File: src/rtl/mem_seq_pkg.sv
// rtl/mem_seq_pkg.sv - shared state type, default geometry and beat-slice helper for the line-burst sequencer
package mem_seq_pkg;

  localparam int MEM_DWIDTH_DEF = 32;
  localparam int BEATS_DEF      = 8;
  localparam int LAWIDTH_DEF    = 23;
  localparam int BEAT_W         = $clog2(BEATS_DEF);

  typedef enum logic [2:0] {
    S_IDLE,
    S_WR,
    S_RD,
    S_DRAIN,
    S_RESP
  } state_e;

  // Bit offset of beat `beat` in a line-wide vector built from `width`-bit slices.
  function automatic int beat_lsb(input int beat, input int width);
    return beat * width;
  endfunction

endpackage

File: src/rtl/mem_burst_seq_line_buffer.sv
// rtl/mem_burst_seq_line_buffer.sv - beat-indexed word store with full-line read-out
module mem_line_buffer #(
  parameter int DW    = 32,
  parameter int BEATS = 8,
  parameter int BW    = $clog2(BEATS)
) (
  input  logic                clk,
  input  logic                reset,
  input  logic                wr_en_i,
  input  logic [BW-1:0]       wr_idx_i,
  input  logic [DW-1:0]       wr_data_i,
  output logic [DW*BEATS-1:0] line_o
);

  logic [DW-1:0] words_q [BEATS];

  always_ff @(posedge clk) begin
    if (reset) begin
      for (int b = 0; b < BEATS; b++) begin
        words_q[b] <= '0;
      end
    end else if (wr_en_i) begin
      words_q[wr_idx_i] <= wr_data_i;
    end
  end

  for (genvar g = 0; g < BEATS; g++) begin : g_line
    assign line_o[g*DW +: DW] = words_q[g];
  end

endmodule

File: src/rtl/mem_burst_seq.sv
// rtl/mem_burst_seq.sv - splits line read/write requests into word beats for a 1-cycle-latency memory
module mem_burst_seq
  import mem_seq_pkg::*;
#(
  parameter int MEM_DWIDTH = MEM_DWIDTH_DEF,
  parameter int BEATS      = BEATS_DEF,
  parameter int LAWIDTH    = LAWIDTH_DEF,
  parameter int AWIDTH     = LAWIDTH + $clog2(BEATS),
  parameter int LWIDTH     = MEM_DWIDTH * BEATS
) (
  input  logic                    clk,
  input  logic                    reset,
  input  logic                    req_valid,
  output logic                    req_ready,
  input  logic                    req_we,
  input  logic [LAWIDTH-1:0]      req_addr,
  input  logic [LWIDTH-1:0]       req_wdata,
  input  logic [LWIDTH/8-1:0]     req_byteen,
  output logic                    rsp_valid,
  input  logic                    rsp_ready,
  output logic                    rsp_we,
  output logic [LWIDTH-1:0]       rsp_rdata,
  output logic [AWIDTH-1:0]       mem_address,
  output logic                    mem_wren,
  output logic [MEM_DWIDTH-1:0]   mem_data,
  output logic [MEM_DWIDTH/8-1:0] mem_byteen,
  input  logic [MEM_DWIDTH-1:0]   mem_out
);

  localparam int BW = $clog2(BEATS);
  localparam int MB = MEM_DWIDTH / 8;
  localparam logic [BW-1:0] LAST_BEAT = BW'(BEATS - 1);

  state_e                  state_q;
  logic                    req_ready_q, rsp_valid_q, rsp_we_q;
  logic [LAWIDTH-1:0]      addr_q;
  logic [LWIDTH-1:0]       wdata_q;
  logic [LWIDTH/8-1:0]     byteen_q;
  logic [BW-1:0]           beat_q;
  logic [AWIDTH-1:0]       mem_address_q;
  logic                    mem_wren_q;
  logic [MEM_DWIDTH-1:0]   mem_data_q;
  logic [MB-1:0]           mem_byteen_q;
  // Read capture pipeline: issued beat -> data on mem_out -> buffer write.
  logic                    rd_vld_q, cap_vld_q;
  logic [BW-1:0]           rd_idx_q, cap_idx_q;

  always_ff @(posedge clk) begin
    if (reset) begin
      state_q       <= S_IDLE;
      req_ready_q   <= 1'b1;
      rsp_valid_q   <= 1'b0;
      rsp_we_q      <= 1'b0;
      addr_q        <= '0;
      wdata_q       <= '0;
      byteen_q      <= '0;
      beat_q        <= '0;
      mem_address_q <= '0;
      mem_wren_q    <= 1'b0;
      mem_data_q    <= '0;
      mem_byteen_q  <= '0;
      rd_vld_q      <= 1'b0;
      rd_idx_q      <= '0;
      cap_vld_q     <= 1'b0;
      cap_idx_q     <= '0;
    end else begin
      cap_vld_q    <= rd_vld_q;
      cap_idx_q    <= rd_idx_q;
      rd_vld_q     <= 1'b0;
      mem_wren_q   <= 1'b0;
      mem_byteen_q <= '0;
      case (state_q)
        S_IDLE: begin
          if (req_valid && req_ready_q) begin
            req_ready_q <= 1'b0;
            rsp_we_q    <= req_we;
            addr_q      <= req_addr;
            wdata_q     <= req_wdata;
            byteen_q    <= req_byteen;
            beat_q      <= '0;
            state_q     <= req_we ? S_WR : S_RD;
          end
        end
        S_WR: begin
          mem_address_q <= {addr_q, beat_q};
          mem_wren_q    <= 1'b1;
          mem_data_q    <= wdata_q[beat_lsb(int'(beat_q), MEM_DWIDTH) +: MEM_DWIDTH];
          mem_byteen_q  <= byteen_q[beat_lsb(int'(beat_q), MB) +: MB];
          beat_q        <= beat_q + 1'b1;
          if (beat_q == LAST_BEAT) state_q <= S_RESP;
        end
        S_RD: begin
          mem_address_q <= {addr_q, beat_q};
          rd_vld_q      <= 1'b1;
          rd_idx_q      <= beat_q;
          beat_q        <= beat_q + 1'b1;
          if (beat_q == LAST_BEAT) state_q <= S_DRAIN;
        end
        S_DRAIN: state_q <= S_RESP;
        S_RESP: begin
          if (rsp_valid_q && rsp_ready) begin
            rsp_valid_q <= 1'b0;
            req_ready_q <= 1'b1;
            state_q     <= S_IDLE;
          end else begin
            rsp_valid_q <= 1'b1;
          end
        end
        default: state_q <= S_IDLE;
      endcase
    end
  end

  mem_line_buffer #(
    .DW    (MEM_DWIDTH),
    .BEATS (BEATS),
    .BW    (BW)
  ) u_line_buffer (
    .clk       (clk),
    .reset     (reset),
    .wr_en_i   (cap_vld_q),
    .wr_idx_i  (cap_idx_q),
    .wr_data_i (mem_out),
    .line_o    (rsp_rdata)
  );

  assign req_ready   = req_ready_q;
  assign rsp_valid   = rsp_valid_q;
  assign rsp_we      = rsp_we_q;
  assign mem_address = mem_address_q;
  assign mem_wren    = mem_wren_q;
  assign mem_data    = mem_data_q;
  assign mem_byteen  = mem_byteen_q;

endmodule

File: config.mk
export PLATFORM = ihp-sg13g2
export DESIGN_NAME = mem_burst_seq
export DESIGN_NICKNAME = d
export VERILOG_FILES = /design/src/rtl/mem_seq_pkg.sv /design/src/rtl/mem_burst_seq_line_buffer.sv /design/src/rtl/mem_burst_seq.sv
export SDC_FILE = /design/constraint.sdc
export NUM_CORES = 1
export LEC_CHECK = 0
export ABC_AREA = 1
export BUFFER_PORTS_ARGS = -buffer_cell sg13g2_buf_2
export CAP_MARGIN = 20
export CORE_UTILIZATION = 55
export CTS_CLUSTER_DIAMETER = 120
export DETAILED_ROUTE_END_ITERATION = 10
export PLACE_DENSITY = 0.91
export SETUP_SLACK_MARGIN = 0.15
export SYNTH_ARGS = -nofsm -noshare
export SYNTH_HDL_FRONTEND = slang
export SYNTH_SLANG_ARGS = --single-unit
File: constraint.sdc
create_clock -name clk -period 1.23 [get_ports clk]
set_input_delay 0.246 -clock clk [delete_from_list [all_inputs] [get_ports clk]]
set_output_delay 0.246 -clock clk [all_outputs]
set_load 0.02 [all_outputs]
==> results_tabular.tex, run 1 <==
\begin{tabular}{lr}
\hline
Metric & Value \\
\hline
\multicolumn{2}{l}{\textbf{Worst hold path}} \\
\quad Cell depth of the worst hold path & 3 \\
\quad Path category of the worst min-delay check & input pin to register \\
\quad Worst Hold Endpoint & wdata\_q[247] \\
\quad Start point of the worst hold path & req\_wdata[247] \\
\multicolumn{2}{l}{\textbf{STA}} \\
\quad Max-slew headroom at the worst pin & 0.859 \\
\quad Total negative slack for setup checks & -8.41 ns \\
\quad Pins over their slew limit & 0 \\
\quad Post-route minimum period & roughly 1.4 ns \\
\quad Pins over their fanout limit & 1 \\
\quad Clock tree skew after final layout & a little under 0.02 ns \\
\quad Achievable Freq & between 700 and 800 MHz \\
\quad Setup repair after global routing missed its margin & true \\
\quad Smallest hold slack & slightly above 0.1 ns \\
\quad Endpoints failing hold & 0 \\
\quad Post-route worst setup slack & -0.145 ns \\
\quad Period utilization & 1.12 \\
\quad Least-Margin Pin Slew & $\sim$0.35 ns \\
\quad Final setup violation count & 220 \\
\multicolumn{2}{l}{\textbf{Critical path}} \\
\quad Max Fanout on Critical Path & 8 \\
\quad Worst Setup Start Kind & register \\
\quad Worst setup path category & register to register \\
\quad Required time of the worst setup path & 1.41 ns \\
\quad Critical Path Max Stage Delay & $\sim$0.20 ns \\
\quad Crit path DAT & between 1.5 and 2 ns \\
\quad End of the worst register-to-register path & mem\_data[11] \\
\quad Critical Path End Type & register \\
\quad Depth of the worst register-to-register path & 10 \\
\quad Worst reg2reg startpoint & state\_q[0] \\
\quad Cells along the critical path & buf\_1 > buf\_8 > inv\_2 > nor2\_2 > nand2\_2 > buf\_4 > buf\_4 > buf\_1 > nand2\_1 > a21oi\_1 \\
\quad Origin of the worst setup path & state\_q[0] \\
\quad Register-to-Register Setup Slack & -0.15 ns \\
\quad Crit path max-delay cell type & sg13g2\_dfrbpq\_2 \\
\multicolumn{2}{l}{\textbf{Yosys}} \\
\quad Syn Inst Count & just over 3000 \\
\quad Share of the synthesized area in the top cell type & 0.607 \\
\quad Top cell type by total area after synthesis & sg13g2\_dfrbpq\_1 \\
\quad Distinct cells, synth & 25 \\
\quad Synthesized area & around 52000 µm² \\
\quad FF+latch count, synth & around 650 \\
\quad Top post-synthesis cells by area & sg13g2\_dfrbpq\_1 61\%, sg13g2\_o21ai\_1 11\%, sg13g2\_a21oi\_1 7.9\% \\
\quad Primary FF master, synth & sg13g2\_dfrbpq\_1 \\
\quad Sequential-to-total area share from yosys stat & 0.607 \\
\quad Yosys warning count & 1 \\
\quad Avg Synthesized Cell Area & 16.9 µm² \\
\multicolumn{2}{l}{\textbf{Clocking}} \\
\quad Total of hold buffers inserted after clock tree synthesis & 0 \\
\quad Clock tree root buffer cell & sg13g2\_buf\_16 \\
\quad Clock latency reported for the late side of the worst-skew pair & approximately 0.36 ns \\
\quad Clock tree from TritonCTS & built \\
\quad Clock Pin Slew Worst Setup and Hold Paths & about 0.030 ns \\
\quad Level count of the clock H-tree & 4 \\
\quad CTS Buffer Depth & 3 \\
\quad Number of buffers added by the clock tree synthesis step & 98 \\
\quad CTS sink cnt & around 650 \\
\multicolumn{2}{l}{\textbf{Route}} \\
\quad Post-route DRC & 0 \\
\quad Number of nets still failing antenna checks after routing & 0 \\
\quad Average wire per standard cell & between 40 and 50 µm \\
\quad First-pass iteration count of the detailed router & 6 \\
\quad Drt total wl & approximately 220 mm \\
\quad Number of vias after detailed routing & approximately 35000 \\
\quad Starting DRC count in detailed routing & 5194 \\
\quad Post-detailed-route via-to-cell ratio & 7.17 \\
\multicolumn{2}{l}{\textbf{Final layout}} \\
\quad Share of layout cells above drive strength 1 & 0.273 \\
\quad Commonest non-fill, non-tap cells in the layout & 751 x sg13g2\_buf\_2, 647 x sg13g2\_tiehi, 641 x sg13g2\_dfrbpq\_1 \\
\quad Most common cell after layout, fill and taps aside & sg13g2\_buf\_2 \\
\quad Final Core Density & 0.806 \\
\quad Synthesis-to-layout area growth & 45.5\% \\
\quad Sequential Area & between 30000 and 40000 µm² \\
\quad Area occupied by multi-input gates & roughly 16000 µm² \\
\quad Final \#Nets & between 5000 and 6000 \\
\quad Filler cells & about 2800 \\
\multicolumn{2}{l}{\textbf{Floorplanning}} \\
\quad Overall die area & approximately 120000 µm² \\
\quad Core region area & 94200 µm² \\
\quad Horizontal extent of the die & roughly 340 µm \\
\quad Starting density of the core & 0.554 \\
\quad Floorplan die height & between 300 and 400 µm \\
\quad Row Count & 81 \\
\quad Number of tap cells added at floorplan & 0 \\
\quad IO Pins & 670 \\
\multicolumn{2}{l}{\textbf{Run}} \\
\quad MaxCap Viol Count & 0 \\
\multicolumn{2}{l}{\textbf{Pwr}} \\
\quad IR Drop Worst-Case VDD & 23.1 mV \\
\quad Design Power & about 75 mW \\
\quad Switching power & slightly below 20 mW \\
\quad Power density over the cells & 981 nW/µm² \\
\quad Static Leakage & $\sim$2000 nW \\
\quad Portion of total power attributed to the clock network & 0.280 \\
\quad Fraction of power spent switching nets & 0.259 \\
\quad Combinational power share & 0.252 \\
\quad Seq pwr share & 0.468 \\
\quad Internal power & roughly 55 mW \\
\multicolumn{2}{l}{\textbf{Global routing}} \\
\quad First-pass GRT wire length & between 200 and 300 mm \\
\quad Number of global-route vias before repair & 30640 \\
\quad Largest net degree at the start of global routing & 17 \\
\quad GR Overflow Total & 0 \\
\quad Initial antenna violation count & 4 \\
\quad GRT Total Usage & 0.210 \\
\multicolumn{2}{l}{\textbf{Run status}} \\
\quad Failing checks & fanout limit, setup timing \\
\quad Result of the run & complete, but fails checks \\
\multicolumn{2}{l}{\textbf{Placement}} \\
\quad HPWL after detailed placement & $\sim$120 mm \\
\quad Weighted congestion at the end of routability-driven global placement & slightly below 0.6 \\
\quad Port Buffers & about 670 \\
\quad Setup slack at placement & -0.282 ns \\
\hline
\end{tabular}
-- cells by family after synthesis --
family                 count (synthesis)  share of synthesized area
buffers and inverters                617                     0.0925
AOI/OAI and AO/OA                   1086                      0.189
DFF                                  647                      0.607
other                                  1                   0.000139
and+or+nand+nor                      746                      0.111
-- how the worst max path moves through the flow --
stage,cells after the start,to
floorplan,9,addr_q[0]
global placement,8,wdata_q[173]
detailed placement,9,wdata_q[88]
CTS,9,wdata_q[132]
global route,10,mem_data[11]
finish,10,mem_data[11]
-- final cells by class --
class	instances	share of cell area
timing repair buffer	1220	0.211
multi-input combinational	1832	0.214
clock inverter	1	0.0000717
clock buffer	113	0.0675
tie	647	0.0618
inverter	368	0.0271
antenna	5	0.000358
sequential	647	0.417
-- synthesized netlist by cell type (2+ instances only) --
cell type,instances
sg13g2_a21oi_1,453
sg13g2_a221oi_1,4
sg13g2_a22oi_1,4
sg13g2_buf_1,61
sg13g2_buf_2,96
sg13g2_buf_4,78
sg13g2_buf_8,13
sg13g2_dfrbpq_1,647
sg13g2_inv_1,357
sg13g2_inv_2,9
sg13g2_inv_4,2
sg13g2_nand2_1,484
sg13g2_nand2_2,2
sg13g2_nand3_1,145
sg13g2_nor2_1,78
sg13g2_nor2b_1,25
sg13g2_nor3_1,7
sg13g2_nor3_2,2
sg13g2_o21ai_1,624
-- registers in the layout, indices dropped and copies added (netlist names), 3 cells and up --
register	flops
addr_q	23
beat_q	3
byteen_q	32
cap_idx_q	3
mem_address	26
mem_byteen	4
mem_data	32
rd_idx_q	3
state_q	3
u_line_buffer.words_q	256
wdata_q	256
-- repair_timing --
| action | CTS | global route |
|---|---|---|
| pin swaps | 88 | 77 |
| setup endpoints to repair | 393 | 616 |
| resized for setup | 381 | 230 |
| setup buffers | 55 | 49 |
-- power by group through the flow --
| stage | clock [mW] | combinational (mW) | sequential [mW] |
|---|---|---|---|
| global placement | 0 | 11.1 | 34.6 |
| detailed placement | 0 | 11.6 | 34.8 |
| floorplan | 0 | 7.09 | 34.7 |
| CTS | 20.1 | 15.9 | 34.6 |
| finish | 20.9 | 18.8 | 34.9 |
| global route | 21.2 | 19.5 | 35.0 |
-- critical path, delay by kind of cell (launching register included) --
kind                   cells  cell delay (ns)
AOI/OAI and AO/OA          1             0.19
DFF                        1             0.20
and+or+nand+nor            3             0.18
buffers and inverters      6             0.62
-- layer usage --
| layer | track usage | vias to the layer above | wire length (µm) |
|---|---|---|---|
| Metal1 | - | 13525 | - |
| Metal2 | 0.497 | 16442 | 90200 |
| Metal3 | 0.284 | 4471 | 79000 |
| Metal4 | 0.0840 | 237 | 46500 |
| Metal5 | 0.00213 | - | 1580 |
-- per-stage QoR --
step / cell area (µm²) / std cells
after floorplan: 56900 / 3743
after global placement: 64800 / 4604
after detailed placement: 64900 / 4610
after CTS: 73800 / 4779
after global routing: 75900 / 4832
final: 76000 / 4833
No activity file was read; power rests on OpenSTA's default activity.
==> run 2: changes to the inputs <==
CORE_MARGIN = 20   (was default)
==> results_tabular.tex, run 2 (synthesis results as in run 1) <==
\begin{tabular}{lr}
\hline
Metric & Value \\
\hline
\multicolumn{2}{l}{\textbf{Global routing}} \\
\quad Initial antenna violation count & 3 (-1) \\
\quad First-pass GRT wire length & 282 mm (+3.2\%) \\
\quad GR Overflow Total & 0 (unchanged) \\
\quad GRT Total Usage & 0.211 (+0.00145) \\
\quad Number of global-route vias before repair & 30583 (-0.19\%) \\
\quad Largest net degree at the start of global routing & 17 (unchanged) \\
\multicolumn{2}{l}{\textbf{STA}} \\
\quad Total negative slack for setup checks & -2.63 ns (+5.78 ns) \\
\quad Post-route minimum period & 1.35 ns (-0.0248 ns) \\
\quad Period utilization & 1.10 (-0.0201) \\
\quad Endpoints failing hold & 0 (unchanged) \\
\quad Post-route worst setup slack & -0.120 ns (+0.0248 ns) \\
\quad Setup repair after global routing missed its margin & true \\
\quad Clock tree skew after final layout & 0.0228 ns (+0.00311 ns) \\
\quad Final setup violation count & 81 (-63\%) \\
\quad Pins over their slew limit & 0 (unchanged) \\
\quad Pins over their fanout limit & 1 (unchanged) \\
\quad Least-Margin Pin Slew & 0.366 ns (+0.0129 ns) \\
\quad Max-slew headroom at the worst pin & 0.854 (-0.00516) \\
\quad Achievable Freq & 741 MHz (+1.8\%) \\
\multicolumn{2}{l}{\textbf{Final layout}} \\
\quad Final Core Density & 0.833 (+0.0263) \\
\quad Area occupied by multi-input gates & 16500 µm² (+1.6\%) \\
\quad Synthesis-to-layout area growth & 48.4\% \\
\quad Final \#Nets & 5195 (+0.64\%) \\
\quad Largest registers ranked by flip-flop count & u\_line\_buffer.words\_q (256), wdata\_q (256) \\
\quad Area of all placed cells without fillers & 77500 µm² (+2.0\%) \\
\quad Filler cells & 2487 (-9.9\%) \\
\quad Most common cell after layout, fill and taps aside & sg13g2\_buf\_2 \\
\quad Commonest non-fill, non-tap cells in the layout & 753 x sg13g2\_buf\_2, 647 x sg13g2\_tiehi, 637 x sg13g2\_dfrbpq\_1 \\
\quad Share of layout cells above drive strength 1 & 0.286 (+0.0136) \\
\quad Sequential Area & 31700 µm² (about the same) \\
\multicolumn{2}{l}{\textbf{Critical path}} \\
\quad Instance count on the critical path & 11 (+1) \\
\quad Critical path capture point & mem\_data[14] \\
\quad Critical Path Max Stage Delay & 0.21 ns (about the same) \\
\quad Worst Path Buf+Inv & 5 (-1) \\
\quad Max Fanout on Critical Path & 8 (unchanged) \\
\quad Required time of the worst setup path & 1.42 ns (about the same) \\
\quad Critical Path End Type & register \\
\quad Crit path DAT & 1.54 ns (-0.02 ns) \\
\quad Depth of the worst register-to-register path & 11 (+1) \\
\quad Register-to-Register Setup Slack & -0.12 ns (+0.02 ns) \\
\quad Cells along the critical path & buf\_8 > inv\_8 > nor2\_2 > inv\_4 > buf\_8 > buf\_16 > nor2\_2 > nor2\_2 > nand2\_2 > nand3\_1 > a21oi\_1 \\
\quad End of the worst register-to-register path & mem\_data[14] \\
\quad Worst reg2reg startpoint & beat\_q[1] \\
\quad Top cell by count, worst path & sg13g2\_nor2\_2 \\
\quad Worst Setup Start Kind & register \\
\quad Dominant delay contributor by cell family on the critical path & simple AND/OR/NAND/NOR gates \\
\quad Origin of the worst setup path & beat\_q[1] \\
\quad Worst setup path category & register to register \\
\quad Crit path max-delay cell type & sg13g2\_dfrbpq\_2 \\
\multicolumn{2}{l}{\textbf{Pwr}} \\
\quad Design Power & 76.9 mW (+3.2\%) \\
\quad IR Drop Worst-Case VDD & 25.0 mV (+8.2\%) \\
\quad Internal power & 56.7 mW (+2.7\%) \\
\quad Static Leakage & 1880 nW (-5.4\%) \\
\quad Switching power & 20.1 mW (+4.5\%) \\
\quad Portion of total power attributed to the clock network & 0.272 (-0.008) \\
\quad Seq pwr share & 0.456 (-0.012) \\
\quad Fraction of power spent switching nets & 0.262 (+0.00326) \\
\quad Combinational power share & 0.272 (+0.020) \\
\quad Power density over the cells & 993 nW/µm² (+1.2\%) \\
\multicolumn{2}{l}{\textbf{Clocking}} \\
\quad CTS Buffer Depth & 3 (unchanged) \\
\quad Level count of the clock H-tree & 4 (unchanged) \\
\quad Number of buffers added by the clock tree synthesis step & 98 (unchanged) \\
\quad Clock tree root buffer cell & sg13g2\_buf\_16 \\
\quad Clock Pin Slew Worst Setup and Hold Paths & 0.03 ns (about the same) \\
\quad CTS sink cnt & 647 (unchanged) \\
\quad Clock latency reported for the late side of the worst-skew pair & 0.36 ns (about the same) \\
\quad Clock tree from TritonCTS & built \\
\multicolumn{2}{l}{\textbf{Placement}} \\
\quad HPWL after detailed placement & 125 mm (+4.8\%) \\
\quad Setup slack at placement & -0.358 ns (-0.0755 ns) \\
\quad Weighted congestion at the end of routability-driven global placement & 0.602 (+3.2\%) \\
\quad Port Buffers & 669 (unchanged) \\
\quad Total placed instance area & 65300 µm² (+0.60\%) \\
\multicolumn{2}{l}{\textbf{Floorplanning}} \\
\quad Number of tap cells added at floorplan & 0 (unchanged) \\
\quad IO Pins & 670 (unchanged) \\
\quad Floorplan die height & 348 µm (+1.5\%) \\
\quad Horizontal extent of the die & 348 µm (+1.5\%) \\
\quad Core region area & 93000 µm² (-1.2\%) \\
\quad Overall die area & 121000 µm² (+2.9\%) \\
\quad Row Count & 80 (-1.2\%) \\
\quad Starting density of the core & 0.561 (+0.00693) \\
\multicolumn{2}{l}{\textbf{Route}} \\
\quad Post-route DRC & 0 (unchanged) \\
\quad Drt total wl & 228 mm (+5.0\%) \\
\quad First-pass iteration count of the detailed router & 5 (-1) \\
\quad Average wire per standard cell & 46.9 µm (+4.3\%) \\
\quad Metal4 routed wirelength & 50.5 mm (+8.6\%) \\
\quad Starting DRC count in detailed routing & 5639 (+8.6\%) \\
\quad Number of nets still failing antenna checks after routing & 0 (unchanged) \\
\quad Metal3 Wirelength & 81.2 mm (+2.8\%) \\
\quad Routed length on Metal2 & 93.5 mm (+3.6\%) \\
\quad Post-detailed-route via-to-cell ratio & 7.28 (+1.5\%) \\
\quad Number of vias after detailed routing & 35404 (+2.1\%) \\
\multicolumn{2}{l}{\textbf{Run status}} \\
\quad Result of the run & complete, but fails checks \\
\quad Failing checks & fanout limit, setup timing \\
\multicolumn{2}{l}{\textbf{Worst hold path}} \\
\quad Path category of the worst min-delay check & input pin to register \\
\quad Cell depth of the worst hold path & 3 (unchanged) \\
\multicolumn{2}{l}{\textbf{Run}} \\
\quad MaxCap Viol Count & 0 (unchanged) \\
\hline
\end{tabular}
[run 2: metrics by stage]
step	hold WS (ns)	std cells
floorplan	0.246	3743
global placement	0.252	4612
detailed placement	0.253	4615
CTS	0.0503	4793
global route	0.0410	4864
finish	0.107	4864
[run 2: repair_timing]
action                     in CTS  in global routing
setup buffers                  64                 68
setup endpoints to repair     443                576
hold buffers                    0                  0
hold endpoints to repair        0                  0
pin swaps                     127                153
cloned                          0                  0
resized for setup             394                304
[run 2: metal layers]
layer | share of wire | track usage | vias to the layer above
Metal4 | 0.22 | 0.0876 | 393
Metal1 | - | - | 13597
Metal3 | 0.36 | 0.282 | 4819
Metal2 | 0.41 | 0.504 | 16595
Metal5 | 0.013 | 0.00246 | -
[run 2: cell type report]
cell class                 instances  area share
antenna                            3    0.000211
clock buffer                     113      0.0662
clock inverter                     1   0.0000703
inverter                         368      0.0268
multi-input combinational       1832       0.214
sequential                       647       0.409
tie                              647      0.0606
timing repair buffer            1253       0.223
[run 2: how the worst min path moves through the flow]
stage              startpoint            to  slack (ns)
4_1_cts        req_wdata[142]  wdata_q[142]        0.05
5_1_grt         req_wdata[32]   wdata_q[32]        0.04
6_report        req_wdata[38]   wdata_q[38]        0.11
3_5_place_dp         rd_vld_q     cap_vld_q        0.25
2_1_floorplan        rd_vld_q     cap_vld_q        0.25
3_3_place_gp         rd_vld_q     cap_vld_q        0.25
[run 2: power groups by stage]
stage	Sequential [mW]	Combinational (mW)	Clock, mW
final	35.0	20.9	20.9
after global routing	35.1	21.6	21.2
after CTS	34.7	16.6	20.0
after detailed placement	34.8	12.1	0
after global placement	34.7	11.6	0
after floorplan	34.7	7.09	0
[run 2: worst reg2reg max path, delay by kind of cell (launching register included)]
family          cells  stage delay, ns
buf+inv             5            0.37
compound gates      1            0.17
simple gates        5            0.44
flops               1            0.21
==> run 3: changes to the inputs <==
CORE_UTILIZATION = 59   (was 55)
PLACE_DENSITY = 0.95   (was 0.91)
clock period = 1.56 ns   (was 1.23 ns; I/O delays follow)
==> results_tabular.tex, run 3 (synthesis results as in run 1) <==
\begin{tabular}{lr}
\hline
Metric & Value \\
\hline
\multicolumn{2}{l}{\textbf{Floorplanning}} \\
\quad Overall die area & 114000 µm² (-6.0\%) \\
\quad Row Count & 77 (-3.8\%) \\
\quad Floorplan die height & 337 µm (-3.1\%) \\
\quad IO Pins & 670 (unchanged) \\
\quad Core region area & 86500 µm² (-7.1\%) \\
\quad Number of tap cells added at floorplan & 0 (unchanged) \\
\quad Starting density of the core & 0.604 (+0.0426) \\
\quad Horizontal extent of the die & 337 µm (-3.1\%) \\
\multicolumn{2}{l}{\textbf{Pwr}} \\
\quad Design Power & 52.6 mW (-32\%) \\
\quad IR Drop Worst-Case VDD & 30.9 mV (+23\%) \\
\quad Static Leakage & 1740 nW (-7.3\%) \\
\quad Power density over the cells & 766 nW/µm² (-23\%) \\
\multicolumn{2}{l}{\textbf{Worst hold path}} \\
\quad Start point of the worst hold path & req\_wdata[69] \\
\quad Cell depth of the worst hold path & 3 (unchanged) \\
\quad Worst Hold Endpoint & wdata\_q[69] \\
\quad Path category of the worst min-delay check & input pin to register \\
\multicolumn{2}{l}{\textbf{Critical path}} \\
\quad Cells along the critical path & buf\_4 > buf\_2 > buf\_2 > nor2\_1 > nor2\_1 > nand2\_1 > nor2b\_1 > nor2b\_1 > nand2\_1 > a21oi\_1 \\
\quad End of the worst register-to-register path & mem\_data[9] \\
\quad Max Fanout on Critical Path & 8 (unchanged) \\
\quad Critical Path End Type & register \\
\quad Worst Setup Start Kind & register \\
\quad Register-to-Register Setup Slack & 0.12 ns (+0.24 ns) \\
\quad Crit path max-delay cell type & sg13g2\_dfrbpq\_2 \\
\quad Origin of the worst setup path & beat\_q[0] \\
\quad Critical Path Max Stage Delay & 0.25 ns (+0.04 ns) \\
\quad Worst setup path category & register to register \\
\quad Crit path DAT & 1.65 ns (+0.11 ns) \\
\quad Worst reg2reg startpoint & beat\_q[0] \\
\quad Depth of the worst register-to-register path & 10 (-1) \\
\quad Required time of the worst setup path & 1.77 ns (+0.35 ns) \\
\multicolumn{2}{l}{\textbf{Global routing}} \\
\quad Initial antenna violation count & 0 (-3) \\
\quad Number of global-route vias before repair & 28788 (-5.9\%) \\
\quad GRT Total Usage & 0.195 (-0.0165) \\
\quad First-pass GRT wire length & 246 mm (-13\%) \\
\quad Largest net degree at the start of global routing & 17 (unchanged) \\
\quad GR Overflow Total & 0 (unchanged) \\
\multicolumn{2}{l}{\textbf{STA}} \\
\quad Pins over their fanout limit & 1 (unchanged) \\
\quad Setup repair after global routing missed its margin & true \\
\quad Period utilization & 0.923 (-0.174) \\
\quad Pins over their slew limit & 0 (unchanged) \\
\quad Endpoints failing hold & 0 (unchanged) \\
\quad Final setup violation count & 0 (-100\%) \\
\quad Least-Margin Pin Slew & 0.518 ns (+0.152 ns) \\
\quad Achievable Freq & 694 MHz (-6.3\%) \\
\quad Clock tree skew after final layout & 0.0184 ns (-0.00441 ns) \\
\quad Max-slew headroom at the worst pin & 0.793 (-0.0605) \\
\quad Post-route minimum period & 1.44 ns (+0.0902 ns) \\
\multicolumn{2}{l}{\textbf{Final layout}} \\
\quad Share of layout cells above drive strength 1 & 0.192 (-0.0940) \\
\quad Final \#Nets & 5012 (-3.5\%) \\
\quad Most common cell after layout, fill and taps aside & sg13g2\_buf\_2 \\
\quad Final Core Density & 0.794 (-0.0388) \\
\quad Largest registers ranked by flip-flop count & u\_line\_buffer.words\_q (256), wdata\_q (256) \\
\quad Number of inserted diodes & 0 (-3) \\
\quad Commonest non-fill, non-tap cells in the layout & 731 x sg13g2\_buf\_2, 647 x sg13g2\_tiehi, 646 x sg13g2\_dfrbpq\_1 \\
\quad Synthesis-to-layout area growth & 31.5\% \\
\multicolumn{2}{l}{\textbf{Clocking}} \\
\quad Level count of the clock H-tree & 4 (unchanged) \\
\quad Clock tree from TritonCTS & built \\
\quad Clock Pin Slew Worst Setup and Hold Paths & 0.03 ns (about the same) \\
\quad Clock tree root buffer cell & sg13g2\_buf\_16 \\
\quad CTS sink cnt & 647 (unchanged) \\
\quad CTS Buffer Depth & 3 (unchanged) \\
\quad Number of buffers added by the clock tree synthesis step & 98 (unchanged) \\
\quad Clock latency reported for the late side of the worst-skew pair & 0.35 ns (about the same) \\
\multicolumn{2}{l}{\textbf{Run}} \\
\quad MaxCap Viol Count & 0 (unchanged) \\
\multicolumn{2}{l}{\textbf{Route}} \\
\quad Drt total wl & 175 mm (-23\%) \\
\quad Number of vias after detailed routing & 30763 (-13\%) \\
\quad First-pass iteration count of the detailed router & 6 (+1) \\
\quad Post-route DRC & 0 (unchanged) \\
\quad Routed length on Metal2 & 76.6 mm (-18\%) \\
\quad Average wire per standard cell & 37.4 µm (-20\%) \\
\quad Starting DRC count in detailed routing & 3659 (-35\%) \\
\quad Metal3 Wirelength & 69.1 mm (-15\%) \\
\quad Metal4 routed wirelength & 27.9 mm (-45\%) \\
\quad Number of nets still failing antenna checks after routing & 0 (unchanged) \\
\quad Post-detailed-route via-to-cell ratio & 6.58 (-9.7\%) \\
\multicolumn{2}{l}{\textbf{Run status}} \\
\quad Result of the run & complete, but fails checks \\
\quad Failing checks & fanout limit \\
\multicolumn{2}{l}{\textbf{Placement}} \\
\quad HPWL after detailed placement & 123 mm (-1.4\%) \\
\quad Port Buffers & 669 (unchanged) \\
\quad Weighted congestion at the end of routability-driven global placement & 0.586 (-2.6\%) \\
\hline
\end{tabular}
[run 3: cell count changes in the layout (fill, tap and decap cells not counted), sizes merged]
cell       change
buf          -183
antennanp      -3
[run 3: worst max path at each step]
stage | end | slack [ns] | cells after the start
global route | u_line_buffer.words_q[6][26] | 0.09 | 7
CTS | mem_data[9] | 0.13 | 10
finish | mem_data[9] | 0.12 | 10
global placement | mem_data[31] | 0.09 | 10
detailed placement | mem_data[9] | -0.03 | 10
floorplan | u_line_buffer.words_q[6][10] | 0.51 | 7
[run 3: worst max-delay path: cells and delay by family (launching register included)]
kind                   cells  cell delay [ns]
buffers and inverters      3             0.43
AOI/OAI and AO/OA          1             0.10
and+or+nand+nor            6             0.53
DFF                        1             0.25
[run 3: area by class of cell]
class	instances	area [µm²]
sequential	647	31700
fill	2790	17800
multi-input combinational	1832	15700
timing repair buffer	1070	9410
clock buffer	113	5130
tie	647	4700
inverter	368	2030
clock inverter	1	5.44
[run 3: metrics by stage]
stage | worst slack, ns | TNS (ns) | cells | hold WS (ns) | instance area [µm²]
after floorplan | 0.508 | 0 | 3743 | 0.246 | 56900
after global placement | 0.0949 | 0 | 4558 | 0.268 | 63400
after detailed placement | -0.0284 | -0.0284 | 4562 | 0.271 | 63400
after CTS | 0.133 | 0 | 4676 | 0.106 | 68600
after global routing | 0.0916 | 0 | 4678 | 0.107 | 68600
final | 0.120 | 0 | 4678 | 0.167 | 68600
[run 3: where the power goes]
part	switching, mW	total (mW)	internal, mW
logic	6.29	9.30	3.01
registers	0.960	27.3	26.4
clock network	5.44	15.9	10.5
[run 3: layer usage]
layer / share of wire / up-vias / global-route usage
Metal5: 0.0096 / - / 0.00347
Metal4: 0.16 / 148 / 0.0634
Metal3: 0.39 / 3011 / 0.274
Metal2: 0.44 / 14399 / 0.463
Metal1: - / 13205 / -
[run 3: what timing repair did]
action / 4_1_cts / 5_1_grt
pin swaps: 1 / 5
setup endpoints to repair: 28 / 82
setup buffers: 0 / 2
hold buffers: 0 / 0
gates resized for setup: 11 / 25
